===== config.mk =====
export PLATFORM = asap7
export DESIGN_NAME = checkpoint_reporter_flat
export DESIGN_NICKNAME = d
export VERILOG_FILES = /design/src/rtl/checkpoint_reporter_if.sv /design/src/rtl/checkpoint_reporter.sv /design/src/flat_wrapper.sv
export SDC_FILE = /design/constraint.sdc
export NUM_CORES = 1
export LEC_CHECK = 0
export ABC_AREA = 1
export BUFFER_PORTS_ARGS = -buffer_cell BUFx2_ASAP7_75t_R
export CAP_MARGIN = 20
export CORE_MARGIN = 2
export CORE_UTILIZATION = 25
export CORNER = BC
export DETAILED_ROUTE_END_ITERATION = 7
export RECOVER_POWER = 50
export SLEW_MARGIN = 20
export SYNTH_ARGS = -nofsm -noshare
export SYNTH_HDL_FRONTEND = slang
export SYNTH_SLANG_ARGS = --single-unit

===== constraint.sdc =====
# times in ps, capacitances in fF
create_clock -name wb_clk_i -period 230 [get_ports wb_clk_i]
set_clock_uncertainty 10 [all_clocks]
set_input_delay 46 -clock wb_clk_i [delete_from_list [all_inputs] [get_ports wb_clk_i]]
set_output_delay 46 -clock wb_clk_i [all_outputs]
set_load 2 [all_outputs]

===== src/rtl/checkpoint_reporter_if.sv =====
// checkpoint_reporter_if: Wishbone classic slave bus bundle for checkpoint_reporter
interface checkpoint_reporter_if;
    logic        wbs_cyc_i;
    logic        wbs_stb_i;
    logic        wbs_we_i;
    logic [3:0]  wbs_sel_i;
    logic [31:0] wbs_adr_i;
    logic [31:0] wbs_dat_i;
    logic        wbs_ack_o;
    logic [31:0] wbs_dat_o;
    modport master (
        output wbs_cyc_i, wbs_stb_i, wbs_we_i, wbs_sel_i, wbs_adr_i, wbs_dat_i,
        input  wbs_ack_o, wbs_dat_o
    );
    modport slave (
        input  wbs_cyc_i, wbs_stb_i, wbs_we_i, wbs_sel_i, wbs_adr_i, wbs_dat_i,
        output wbs_ack_o, wbs_dat_o
    );
endinterface


===== src/rtl/checkpoint_reporter.sv =====
// checkpoint_reporter: queues firmware checkpoint codes and holds each on the pads for a minimum time; CHECKPOINT_LA_MIRROR_EN adds la_data_out
module checkpoint_reporter #(
    parameter int          FIFO_DEPTH  = 4,
    parameter int          HOLD_CYCLES = 16,
    parameter logic [31:0] BASE_ADDR   = 32'h3000_0000
) (
    input  logic                 wb_clk_i,
    input  logic                 wb_rst_i,
    checkpoint_reporter_if.slave wbs,
    output logic [15:0]          io_out,
`ifdef CHECKPOINT_LA_MIRROR_EN
    output logic [15:0]          la_data_out,
`endif
    output logic [15:0]          io_oeb
);
    localparam int AW = $clog2(FIFO_DEPTH);
    localparam int CW = HOLD_CYCLES > 1 ? $clog2(HOLD_CYCLES) : 1;
    localparam logic [AW:0]   PTR_ONE   = (AW + 1)'(1);
    localparam logic [CW-1:0] CNT_ONE   = CW'(1);
    localparam logic [CW-1:0] HOLD_LOAD = CW'(HOLD_CYCLES - 1);

    typedef enum logic {ST_IDLE, ST_HOLD} state_t;

    state_t        state, state_nxt;
    logic [CW-1:0] cnt, cnt_nxt;
    logic [AW:0]   wr_ptr, rd_ptr, fill;
    logic [15:0]   mem [FIFO_DEPTH];
    logic          empty, full, pop, acc, hit, wr_code, wr_ctrl, push;
    logic          en, overflow, ack_q;
    logic [31:0]   dat_q, fill_w, status, rdata;
    logic [2:0]    fill_sat;
    logic          unused_bits;

    assign acc      = wbs.wbs_cyc_i & wbs.wbs_stb_i & ~ack_q;
    assign hit      = wbs.wbs_adr_i[31:3] == BASE_ADDR[31:3];
    assign wr_code  = acc & hit & wbs.wbs_we_i & ~wbs.wbs_adr_i[2] & (wbs.wbs_sel_i[1:0] == 2'b11);
    assign wr_ctrl  = acc & hit & wbs.wbs_we_i & wbs.wbs_adr_i[2];
    // a push into a full queue still lands when the display pops in the same cycle
    assign push     = wr_code & (~full | pop);
    assign empty    = wr_ptr == rd_ptr;
    assign full     = (wr_ptr[AW] != rd_ptr[AW]) && (wr_ptr[AW-1:0] == rd_ptr[AW-1:0]);
    assign fill     = wr_ptr - rd_ptr;
    assign fill_w   = {{(31 - AW){1'b0}}, fill};
    assign fill_sat = fill_w > 32'd7 ? 3'd7 : fill_w[2:0];
    assign status   = {24'b0, overflow, state == ST_HOLD, full, empty, 1'b0, fill_sat};
    assign rdata    = wbs.wbs_adr_i[2] ? {31'b0, en} : status;
    assign io_oeb   = ~{16{en}};
    assign wbs.wbs_ack_o = ack_q;
    assign wbs.wbs_dat_o = dat_q;
    assign unused_bits   = ^{wbs.wbs_adr_i[1:0], wbs.wbs_dat_i[31:16], wbs.wbs_sel_i[3:2]};
`ifdef CHECKPOINT_LA_MIRROR_EN
    assign la_data_out = io_out;
`endif

    // single-cycle ack, read data captured with it, control register and sticky overflow
    always_ff @(posedge wb_clk_i or posedge wb_rst_i) begin
        if (wb_rst_i) begin
            ack_q    <= 1'b0;
            dat_q    <= 32'b0;
            en       <= 1'b0;
            overflow <= 1'b0;
        end else begin
            ack_q <= acc & hit;
            dat_q <= (acc & hit & ~wbs.wbs_we_i) ? rdata : 32'b0;
            if (wr_code & full & ~pop) overflow <= 1'b1;
            if (wr_ctrl) begin
                en <= wbs.wbs_dat_i[0];
                if (wbs.wbs_dat_i[1]) overflow <= 1'b0;
            end
        end
    end

    // queue pointers; wrap naturally with the extra MSB distinguishing full from empty
    always_ff @(posedge wb_clk_i or posedge wb_rst_i) begin
        if (wb_rst_i) begin
            wr_ptr <= '0;
            rd_ptr <= '0;
        end else begin
            if (push) wr_ptr <= wr_ptr + PTR_ONE;
            if (pop) rd_ptr <= rd_ptr + PTR_ONE;
        end
    end

    // queue storage needs no reset; the pointers define what is valid
    always_ff @(posedge wb_clk_i) begin
        if (push) mem[wr_ptr[AW-1:0]] <= wbs.wbs_dat_i[15:0];
    end

    // display state, hold counter and the code on the pads
    always_ff @(posedge wb_clk_i or posedge wb_rst_i) begin
        if (wb_rst_i) begin
            state  <= ST_IDLE;
            cnt    <= '0;
            io_out <= 16'h0000;
        end else begin
            state <= state_nxt;
            cnt   <= cnt_nxt;
            if (pop) io_out <= mem[rd_ptr[AW-1:0]];
        end
    end

    // pop when idle with work queued, or when the current hold has expired
    always_comb begin
        state_nxt = state;
        cnt_nxt   = cnt;
        pop       = 1'b0;
        if (state == ST_IDLE) begin
            if (!empty) begin
                pop       = 1'b1;
                cnt_nxt   = HOLD_LOAD;
                state_nxt = ST_HOLD;
            end
        end else if (cnt != '0) begin
            cnt_nxt = cnt - CNT_ONE;
        end else if (!empty) begin
            pop     = 1'b1;
            cnt_nxt = HOLD_LOAD;
        end else begin
            state_nxt = ST_IDLE;
        end
    end
endmodule


===== src/flat_wrapper.sv =====
// flat-port wrapper written by rule: the top's interface ports become plain ports
module checkpoint_reporter_flat 
#(
    parameter int          FIFO_DEPTH  = 4,
    parameter int          HOLD_CYCLES = 16,
    parameter logic [31:0] BASE_ADDR   = 32'h3000_0000
)
  (wb_clk_i, wb_rst_i, io_out, io_oeb, wbs_wbs_cyc_i, wbs_wbs_stb_i, wbs_wbs_we_i, wbs_wbs_sel_i, wbs_wbs_adr_i, wbs_wbs_dat_i, wbs_wbs_ack_o, wbs_wbs_dat_o);
  checkpoint_reporter_if wbs_i ();
  input  logic wb_clk_i;
  input  logic wb_rst_i;
  output logic [15:0] io_out;
  output logic [15:0] io_oeb;
  input wire logic [$bits(wbs_i.wbs_cyc_i)-1:0] wbs_wbs_cyc_i;
  input wire logic [$bits(wbs_i.wbs_stb_i)-1:0] wbs_wbs_stb_i;
  input wire logic [$bits(wbs_i.wbs_we_i)-1:0] wbs_wbs_we_i;
  input wire logic [$bits(wbs_i.wbs_sel_i)-1:0] wbs_wbs_sel_i;
  input wire logic [$bits(wbs_i.wbs_adr_i)-1:0] wbs_wbs_adr_i;
  input wire logic [$bits(wbs_i.wbs_dat_i)-1:0] wbs_wbs_dat_i;
  output wire logic [$bits(wbs_i.wbs_ack_o)-1:0] wbs_wbs_ack_o;
  output wire logic [$bits(wbs_i.wbs_dat_o)-1:0] wbs_wbs_dat_o;
  assign wbs_i.wbs_cyc_i = wbs_wbs_cyc_i;
  assign wbs_i.wbs_stb_i = wbs_wbs_stb_i;
  assign wbs_i.wbs_we_i = wbs_wbs_we_i;
  assign wbs_i.wbs_sel_i = wbs_wbs_sel_i;
  assign wbs_i.wbs_adr_i = wbs_wbs_adr_i;
  assign wbs_i.wbs_dat_i = wbs_wbs_dat_i;
  assign wbs_wbs_ack_o = wbs_i.wbs_ack_o;
  assign wbs_wbs_dat_o = wbs_i.wbs_dat_o;
  checkpoint_reporter #(.FIFO_DEPTH(FIFO_DEPTH), .HOLD_CYCLES(HOLD_CYCLES), .BASE_ADDR(BASE_ADDR)) u_core (.wb_clk_i(wb_clk_i), .wb_rst_i(wb_rst_i), .wbs(wbs_i), .io_out(io_out), .io_oeb(io_oeb));
endmodule

==> results of run 1 <==
## sequential cells by signal, summed over array words and instances (netlist names)
register,count
u_core.overflow,1
u_core.mem,64
u_core.wr_ptr,3
u_core.cnt,4
u_core.rd_ptr,3
u_core.io_out,16
u_core.en,1
u_core.wbs.wbs_ack_o,1
u_core.wbs.wbs_dat_o,7
u_core.state,1
## metrics by stage
step	hold slack, ps	worst slack [ps]	area, µm²
after global routing	3.47	-0.968	102
after detailed placement	30.6	-8.52	99.0
final	5.98	4.04	102
after CTS	5.20	1.48	101
after global placement	30.0	-8.36	99.0
after floorplan	28.7	0.396	90.9
## synthesized netlist by cell type (2+ instances only)
| cell type | count | area share, % |
|---|---|---|
| NAND2x1 | 116 | 11 |
| INVx1 | 105 | 5.2 |
| BUFx2 | 79 | 6.5 |
| NAND3x1 | 67 | 12 |
| OAI21x1 | 66 | 8.7 |
| DFFHQNx1 | 64 | 21 |
| DFFASRHQNx1 | 37 | 16 |
| AO21x1 | 36 | 3.6 |
| NOR2x1 | 33 | 3.3 |
| OA21x2 | 18 | 2.1 |
| OA211x2 | 16 | 2.1 |
| BUFx4f | 8 | 1.1 |
| XOR2x2 | 6 | 1.1 |
| AND3x1 | 5 | 0.50 |
| NOR2x2 | 5 | 0.83 |
| AND2x2 | 4 | 0.40 |
| OR4x1 | 4 | 0.46 |
| BUFx3 | 3 | 0.30 |
| AOI22x1 | 2 | 0.33 |
| BUFx6f | 2 | 0.33 |
| XNOR2x2 | 2 | 0.36 |
## area by class of cell
class | instances | area, µm² | area share (%)
Timing Repair Buffer | 139 | 12.4 | 12.1
Inverter | 106 | 4.67 | 4.58
Multi-Input combinational cell | 390 | 43.4 | 42.6
Tie cell | 62 | 2.71 | 2.66
Sequential cell | 101 | 32.7 | 32.1
Clock buffer | 11 | 1.39 | 1.36
Clock inverter | 5 | 0.685 | 0.672
Tap cell | 138 | 4.02 | 3.95
## worst paths after layout
check | startpoint | cells after the start | endpoint
setup / recovery | u_core.rd_ptr[0] | 8 | u_core.io_out[4]
hold / removal | wbs_wbs_dat_i[2] | 3 | u_core.mem[0][2]
setup reg to reg | u_core.rd_ptr[0] | 8 | u_core.io_out[4]
hold reg to reg | u_core.overflow | 1 | u_core.overflow
max in group asynchronous | wb_rst_i | 3 | u_core.io_out[15]
min in group asynchronous | wb_rst_i | 3 | u_core.io_out[9]
## per-layer routing
metal / share of wire (%) / vias to the layer above / track usage (%)
M1: - / 2291 / -
M2: 42 / 3082 / 9.84
M3: 44 / 245 / 8.03
M4: 11 / 54 / 1.92
M5: 3.0 / 0 / 1.19
M6: 0 / 0 / 0
M7: 0 / - / 0
## logic make-up (layout without fill, tap and decap cells)
kind of cell / after synthesis / count (layout) / share of synthesized area (%)
adder cells (fa/ha/maj): 1 / 1 / 0.231
other: 2 / 62 / 0.0991
AO/OA/AOI/OAI: 141 / 141 / 17.2
buffers and inverters: 199 / 261 / 13.8
flip-flops: 101 / 101 / 37.0
XOR/XNOR: 9 / 9 / 1.65
AND/OR/NAND/NOR: 239 / 239 / 30.0
## worst register-to-register path, stage by stage, from the launching register on
cell and delay (ps):
DFFASRHQNx1 50, BUFx5 29, INVx1 21, NOR2x1 14, BUFx3 24, NAND2x1 12, OA211x2 30, NAND2x1 9
OA21x2 16
## power by group through the flow
stage / logic [mW] / registers (mW) / clock network, mW
6_report: 0.211 / 0.588 / 0.414
5_1_grt: 0.222 / 0.588 / 0.440
4_1_cts: 0.210 / 0.588 / 0.420
3_5_place_dp: 0.210 / 0.610 / 0
3_3_place_gp: 0.208 / 0.610 / 0
2_1_floorplan: 0.161 / 0.615 / 0
## repair_timing
action                     4_1_cts  5_1_grt
setup endpoints to repair        0       56
hold buffers                     1        0
setup buffers                    0        4
hold endpoints to repair         1        0
gates resized for setup          0        4
==> flow_summary.toml, run 1 <==
[yosys]
synth_seq_cells = 101
syn_area_um2 = 88.3
ys_seq_area_share_pct = 37.0
ys_async_sr_fraction_pct = 36.6
synth_cell_types = 35
synth_cells = 692
synth_warnings = 1
ys.flop_type = "DFFHQNx1"
syn_area_per_cell_um2 = 0.128

[critical_path]
cp_top_family = "buffers and inverters"
cp.required_ps = 258
critPathArrivalTime_ps = 254
start_kind = "flop"
cp_slowest_cell = "DFFASRHQNx1"
crit_fanout = 18
end_kind = "flop"
crit_type = "flop to flop"
cp_cell_sequence = "BUFx5, INVx1, NOR2x1, BUFx3, NAND2x1, OA211x2, NAND2x1, OA21x2"
critPathMaxStageDelay_ps = 50
cp_num_buf_inv = 3
r2r_setup_slack_ps = 4
cp_common_cell = "NAND2x1"

[clocking]
numCtsBuffers = 9
clock_latency_ps = 51
cts_max_level = 3
cts_tree = "done"
cts_sinks = 101
clkTransAtPathRegs_ps = 24
cts_root_buf = "BUFx4"
clockBufferDepth = 2

[floorplanning]
core_um2 = 349
die_y_um = 22.8
die_w_um = 22.8
die_area_um2 = 519
start_util_pct = 25.3
fp-row-count = 69
io_pins = 138

[global_routing]
grt_pass1_vias = 5302
grt_pass1_wl_mm = 2.81
grtUsageTotal_pct = 4.29
grt_max_degree = 39
gr-total-overflow = 0

[placement]
hpwl_mm = 1.41
numPortBuffers = 92
placed_cells = 930
gp_congestion = 0.528

[power]
finalPower_mw = 1.21
p_clk_share_pct = 34.2
leakagePower_nw = 66.2
combPwrFrac_pct = 17.4
powerDensity_nw_per_um2 = 11900
ir_worst_vdd_uv = 4010
p_seq_share_pct = 48.4
switchingPower_mw = 0.364
intPower_mw = 0.849
switching_share_pct = 30.0

[sta]
maxSlewViolCount = 0
hold_violations = 0
setup_violations = 0
tns_ps = 0
fin_crit_ps = 226
rsz0062_at_grt = "yes"
fmax_mhz = 4430
tightest_slew_ps = 132
max-slew-margin-rel_pct = 58.9
period_share_pct = 98.2

[detailed_routing]
drt_iter0_markers = 59
drt_drc_violations_left = 0
first_pass_iters = 4
wl_m2_um = 779
avgViaCountPerCell = 5.96
post_drt_wl_per_cell_um = 1.96
wirelength_mm = 1.86
via_count = 5672
m3WireLength_um = 824
ant_nets = 0
dr_wl_m4_um = 205

[finish]
nets = 883
syn_to_final_growth_pct = 15.5
final_util_pct = 29.2
final_cells = 952
final.fill_count = 1612
antenna_cells = 0
layout.cells.most_common = "NAND2x1"
final_cell_mix = "NAND2x1 (116), INVx1 (104), BUFx2 (96)"
drive_above_1_share_pct = 26.3

[job]
maxCapViolations = 0

[worst_hold_path]
hp-class = "primary input to flop"

[status]
status = "finished, final reports clean"
No activity file was read; power rests on OpenSTA's default activity.
==> inputs of run 2 (changes only) <==
--- a/config.mk
+++ b/config.mk
@@ -12,6 +12,7 @@
 export CORE_UTILIZATION = 25
 export CORNER = BC
 export DETAILED_ROUTE_END_ITERATION = 7
+export PLACE_DENSITY = 0.47
 export RECOVER_POWER = 50
 export SLEW_MARGIN = 20
 export SYNTH_ARGS = -nofsm -noshare
==> flow_summary.toml, run 2 (same netlist as run 1, synthesis figures left out) <==
[status]
status = "finished, final reports clean"

[critical_path]
critPathArrivalTime_ps = 256
end_kind = "flop"
start_kind = "flop"
cp_slowest_cell = "DFFASRHQNx1"
crit_type = "flop to flop"
r2r_setup_slack_ps = 5
reg2reg_depth = 10
timing.rr.start = "u_core.rd_ptr[0]"
timing.rr.end = "u_core.mem[1][7]"
cp.required_ps = 262
critPathMaxStageDelay_ps = 52
cp_top_family = "simple AND/OR/NAND/NOR gates"
cp_num_buf_inv = 3
cp_cell_sequence = "XOR2x1, NOR2x2, NAND2x2, NOR2x2, INVx2, NAND3x2, BUFx6f, BUFx6f, OAI21x1, NAND2x1"
crit_fanout = 12

[clocking]
cts_sinks = 101
cts_root_buf = "BUFx4"
cts_max_level = 3
clockBufferDepth = 2
clkTransAtPathRegs_ps = 25
numCtsBuffers = 9
cts_tree = "done"
clock_latency_ps = 51

[sta]
period_share_pct = 97.6
setup_violations = 0
fin_crit_ps = 225
hold_violations = 0
max-slew-margin-rel_pct = 68.4
setup_ws_ps = 5.42
maxSlewViolCount = 0
tns_ps = 0
rsz0062_at_grt = "yes"
tightest_slew_ps = 101
fmax_mhz = 4450

[global_routing]
grt_max_degree = 34
grtUsageTotal_pct = 4.57
grt_pass1_wl_mm = 2.94
grt_pass1_vias = 5189
gr-total-overflow = 0

[detailed_routing]
via_count = 5624
drt_drc_violations_left = 0
avgViaCountPerCell = 5.87
wirelength_mm = 1.99
post_drt_wl_per_cell_um = 2.08
first_pass_iters = 4
ant_nets = 0
drt_iter0_markers = 101

[placement]
numPortBuffers = 92
place_ws_ps = -13.0
gp_congestion = 0.525
hpwl_mm = 1.49

[floorplanning]
die_w_um = 22.8
die_area_um2 = 519
io_pins = 138
fp-row-count = 69
core_um2 = 349
start_util_pct = 25.3
die_y_um = 22.8

[finish]
largest_reg_flops = 64
final_cell_mix = "NAND2x1 (107), INVx1 (104), BUFx2 (96)"
drive_above_1_share_pct = 27.8
syn_to_final_growth_pct = 16.4
layout.cells.most_common = "NAND2x1"
nets = 889
antenna_cells = 0

[power]
ir_worst_vdd_uv = 4550
powerDensity_nw_per_um2 = 12000
leakagePower_nw = 66.6

[worst_hold_path]
hp-class = "primary input to asynchronous set/reset pin"

[job]
maxCapViolations = 0
==> run 2: cell types whose count changed in the layout (fill, tap and decap cells not counted), moves of 3 or more <==
| cell | previous run | this run |
|---|---|---|
| BUFx4f | 0 | 4 |
| NAND2x1 | 116 | 107 |
| NAND2x2 | 1 | 10 |
| INVx4 | 0 | 3 |
==> run 2: stage by stage <==
stage               hold slack, ps  std cells  util, %  power (mW)  cell area [µm²]
floorplan                     28.7        752        -       0.776             90.9
global placement              30.0        932     28.3       0.818             98.8
detailed placement            30.4        932     28.3       0.819             98.8
CTS                           4.21        950     28.9        1.24              101
global route                  2.10        958     29.4        1.28              103
finish                        4.02        958     29.4        1.23              103
==> run 2: how the worst max path moves through the flow <==
stage / start / to / cells past startpoint
2_1_floorplan: u_core.wr_ptr[1] / u_core.rd_ptr[0] / 7
3_3_place_gp: wbs_wbs_adr_i[11] / u_core.mem[2][15] / 11
3_5_place_dp: wbs_wbs_adr_i[29] / u_core.mem[2][15] / 11
4_1_cts: u_core.rd_ptr[0] / u_core.io_out[6] / 8
5_1_grt: u_core.rd_ptr[0] / u_core.mem[1][7] / 10
6_report: u_core.rd_ptr[0] / u_core.mem[1][7] / 10
==> run 2: power by group <==
group	switching [mW]	internal [mW]	leakage, nW
logic	0.116	0.0977	50.6
clock network	0.259	0.173	1.61
registers	0.00632	0.581	14.4
total	0.381	0.852	66.6
==> run 2: timing repair <==
action,4_1_cts,5_1_grt
hold buffers,2,0
hold endpoints to repair,9,0
setup endpoints to repair,0,51
setup buffers,0,7
resized for setup,0,18
==> run 2: cell type report <==
type	instances	area, µm²
Timing Repair Buffer	145	12.6
Inverter	106	4.67
Clock buffer	10	1.36
Tap cell	138	4.02
Sequential cell	101	32.7
Clock inverter	6	0.802
Multi-Input combinational cell	390	43.9
Fill cell	1706	246
Tie cell	62	2.71
==> run 2: per-layer routing <==
| metal | GRT usage (%) | vias up | wire, µm | part of all wire [%] |
|---|---|---|---|---|
| M1 | - | 2303 | - | - |
| M2 | 11.2 | 3063 | 908 | 46 |
| M3 | 8.48 | 210 | 885 | 44 |
| M4 | 1.43 | 48 | 148 | 7.4 |
| M5 | 1.23 | 0 | 49 | 2.5 |
| M6 | 0 | 0 | 0 | 0 |
| M7 | 0 | - | 0 | 0 |
==> run 2: worst min-delay path, cell delays in order <==
cell and delay [ps]:
BUFx2 10, BUFx2 12, INVx1 24
==> inputs of run 3 (changes only) <==
--- a/config.mk
+++ b/config.mk
@@ -6,7 +6,7 @@
 export NUM_CORES = 1
 export LEC_CHECK = 0
 export ABC_AREA = 1
-export BUFFER_PORTS_ARGS = -buffer_cell BUFx2_ASAP7_75t_R
+export BUFFER_PORTS_ARGS = -buffer_cell BUFx3_ASAP7_75t_R
 export CAP_MARGIN = 20
 export CORE_MARGIN = 2
 export CORE_UTILIZATION = 25
==> flow_summary.toml, run 3 (same netlist as run 1, synthesis figures left out) <==
[global_routing]
grtUsageTotal_pct = 4.64
grt_pass1_wl_mm = 2.96
grt_max_degree = 38
gr-total-overflow = 0
grt_pass1_vias = 5124

[sta]
tns_ps = 0
fin_crit_ps = 225
period_share_pct = 98.0
fmax_mhz = 4440
hold_violations = 0
setup_violations = 0
rsz0062_at_grt = "yes"
max-slew-margin-rel_pct = 57.7
tightest_slew_ps = 135
maxSlewViolCount = 0

[placement]
numPortBuffers = 92
hpwl_mm = 1.52
gp_congestion = 0.525
postPlaceCellArea_um2 = 101
placed_cells = 938

[worst_hold_path]
hp-start = "wbs_wbs_dat_i[6]"
hp-class = "primary input to flop"
timing.hold.worst_path_depth = 3

[detailed_routing]
ant_nets = 0
wirelength_mm = 2.00
avgViaCountPerCell = 5.87
first_pass_iters = 4
drt_drc_violations_left = 0
post_drt_wl_per_cell_um = 2.08
via_count = 5648
drt_iter0_markers = 111

[finish]
seq_area_um2 = 32.7
antenna_cells = 0
syn_to_final_growth_pct = 16.9
layout.cells.most_common = "BUFx3"
drive_above_1_share_pct = 27.3
final_cell_mix = "BUFx3 (120), NAND2x1 (116), INVx1 (104)"
final.fill_count = 1686
largest_reg_flops = 64
multi_input_area_um2 = 43.4
final_area_um2 = 103
final_cells = 963
nets = 894

[critical_path]
reg2reg_depth = 9
cp.required_ps = 261
crit_type = "flop to flop"
critPathArrivalTime_ps = 257
crit_start = "u_core.rd_ptr[0]"
start_kind = "flop"
end_kind = "flop"
timing.rr.start = "u_core.rd_ptr[0]"
crit_fanout = 14

[clocking]
cts_max_level = 3
numCtsBuffers = 9
cts_sinks = 101
cts_tree = "done"
clock_latency_ps = 50
clockBufferDepth = 2
clkTransAtPathRegs_ps = 23
cts_root_buf = "BUFx4"

[power]
powerDensity_nw_per_um2 = 11900
finalPower_mw = 1.23
leakagePower_nw = 67.5
ir_worst_vdd_uv = 2710

[floorplanning]
die_w_um = 22.8
die_y_um = 22.8
die_area_um2 = 519
io_pins = 138
start_util_pct = 25.3
fp-row-count = 69
core_um2 = 349

[job]
maxCapViolations = 0

[status]
status = "finished, final reports clean"
==> run 3: cell count changes in the layout (fill, tap and decap cells not counted), sizes merged <==
| cell | change |
|---|---|
| INV | -3 |
| CKINVDC | -1 |
| BUF | +9 |
==> run 3: through the flow <==
stage | worst slack (ps) | hold slack [ps] | utilization, %
after global placement | -9.66 | 29.8 | 28.8
after CTS | 5.04 | 0.121 | 29.4
after detailed placement | -9.24 | 30.3 | 28.8
after floorplan | 0.396 | 28.7 | -
after global routing | -2.21 | 0.00663 | 29.5
final | 4.70 | 2.73 | 29.5
==> run 3: final timing paths <==
path                                          end  slack, ps
worst max-delay path            u_core.mem[0][11]          5
worst min-delay path             u_core.mem[0][6]          3
worst max register to register  u_core.mem[0][11]          5
worst min register to register    u_core.overflow         31
max in group asynchronous         u_core.overflow        145
min in group asynchronous        u_core.io_out[8]         30
==> run 3: power breakdown <==
part	internal, mW	switching, mW	total [mW]
clock network	0.188	0.227	0.415
logic	0.109	0.114	0.222
registers	0.581	0.00639	0.588
total	0.878	0.347	1.23
==> run 3: final cells by class <==
type	instances	share of cell area, %
tap	138	3.90
sequential	101	31.7
timing repair buffer	150	13.4
clock inverter	2	0.155
multi-input combinational	390	42.1
inverter	106	4.52
tie	62	2.63
clock buffer	14	1.65
==> run 3: routing by layer <==
metal	share of wire, %	up-vias	GRT usage [%]	wire [µm]
M7	0	-	0	0
M1	-	2313	-	-
M6	0	0	0	0
M3	43	204	8.34	863
M5	2.1	0	1.16	43
M4	8.4	51	1.74	169
M2	46	3080	11.5	926
==> run 3: timing repair <==
| item | in CTS | in global routing |
|---|---|---|
| gates resized for setup | 2 | 2 |
| setup buffers | 0 | 4 |
| cloned | 0 | 0 |
| hold buffers | 2 | 3 |
| endpoints found under the setup margin | 12 | 31 |
| endpoints found under the hold margin | 4 | 6 |
| pin swaps | 0 | 3 |
==> run 3: critical path, stage by stage (launching register included) <==
cell and delay (ps):
DFFASRHQNx1 52, XOR2x1 25, NOR2x2 13, NAND2x2 10
NOR2x2 13, INVx2 9, NAND3x2 28, BUFx6f 25
OAI21x1 10, NAND2x1 10
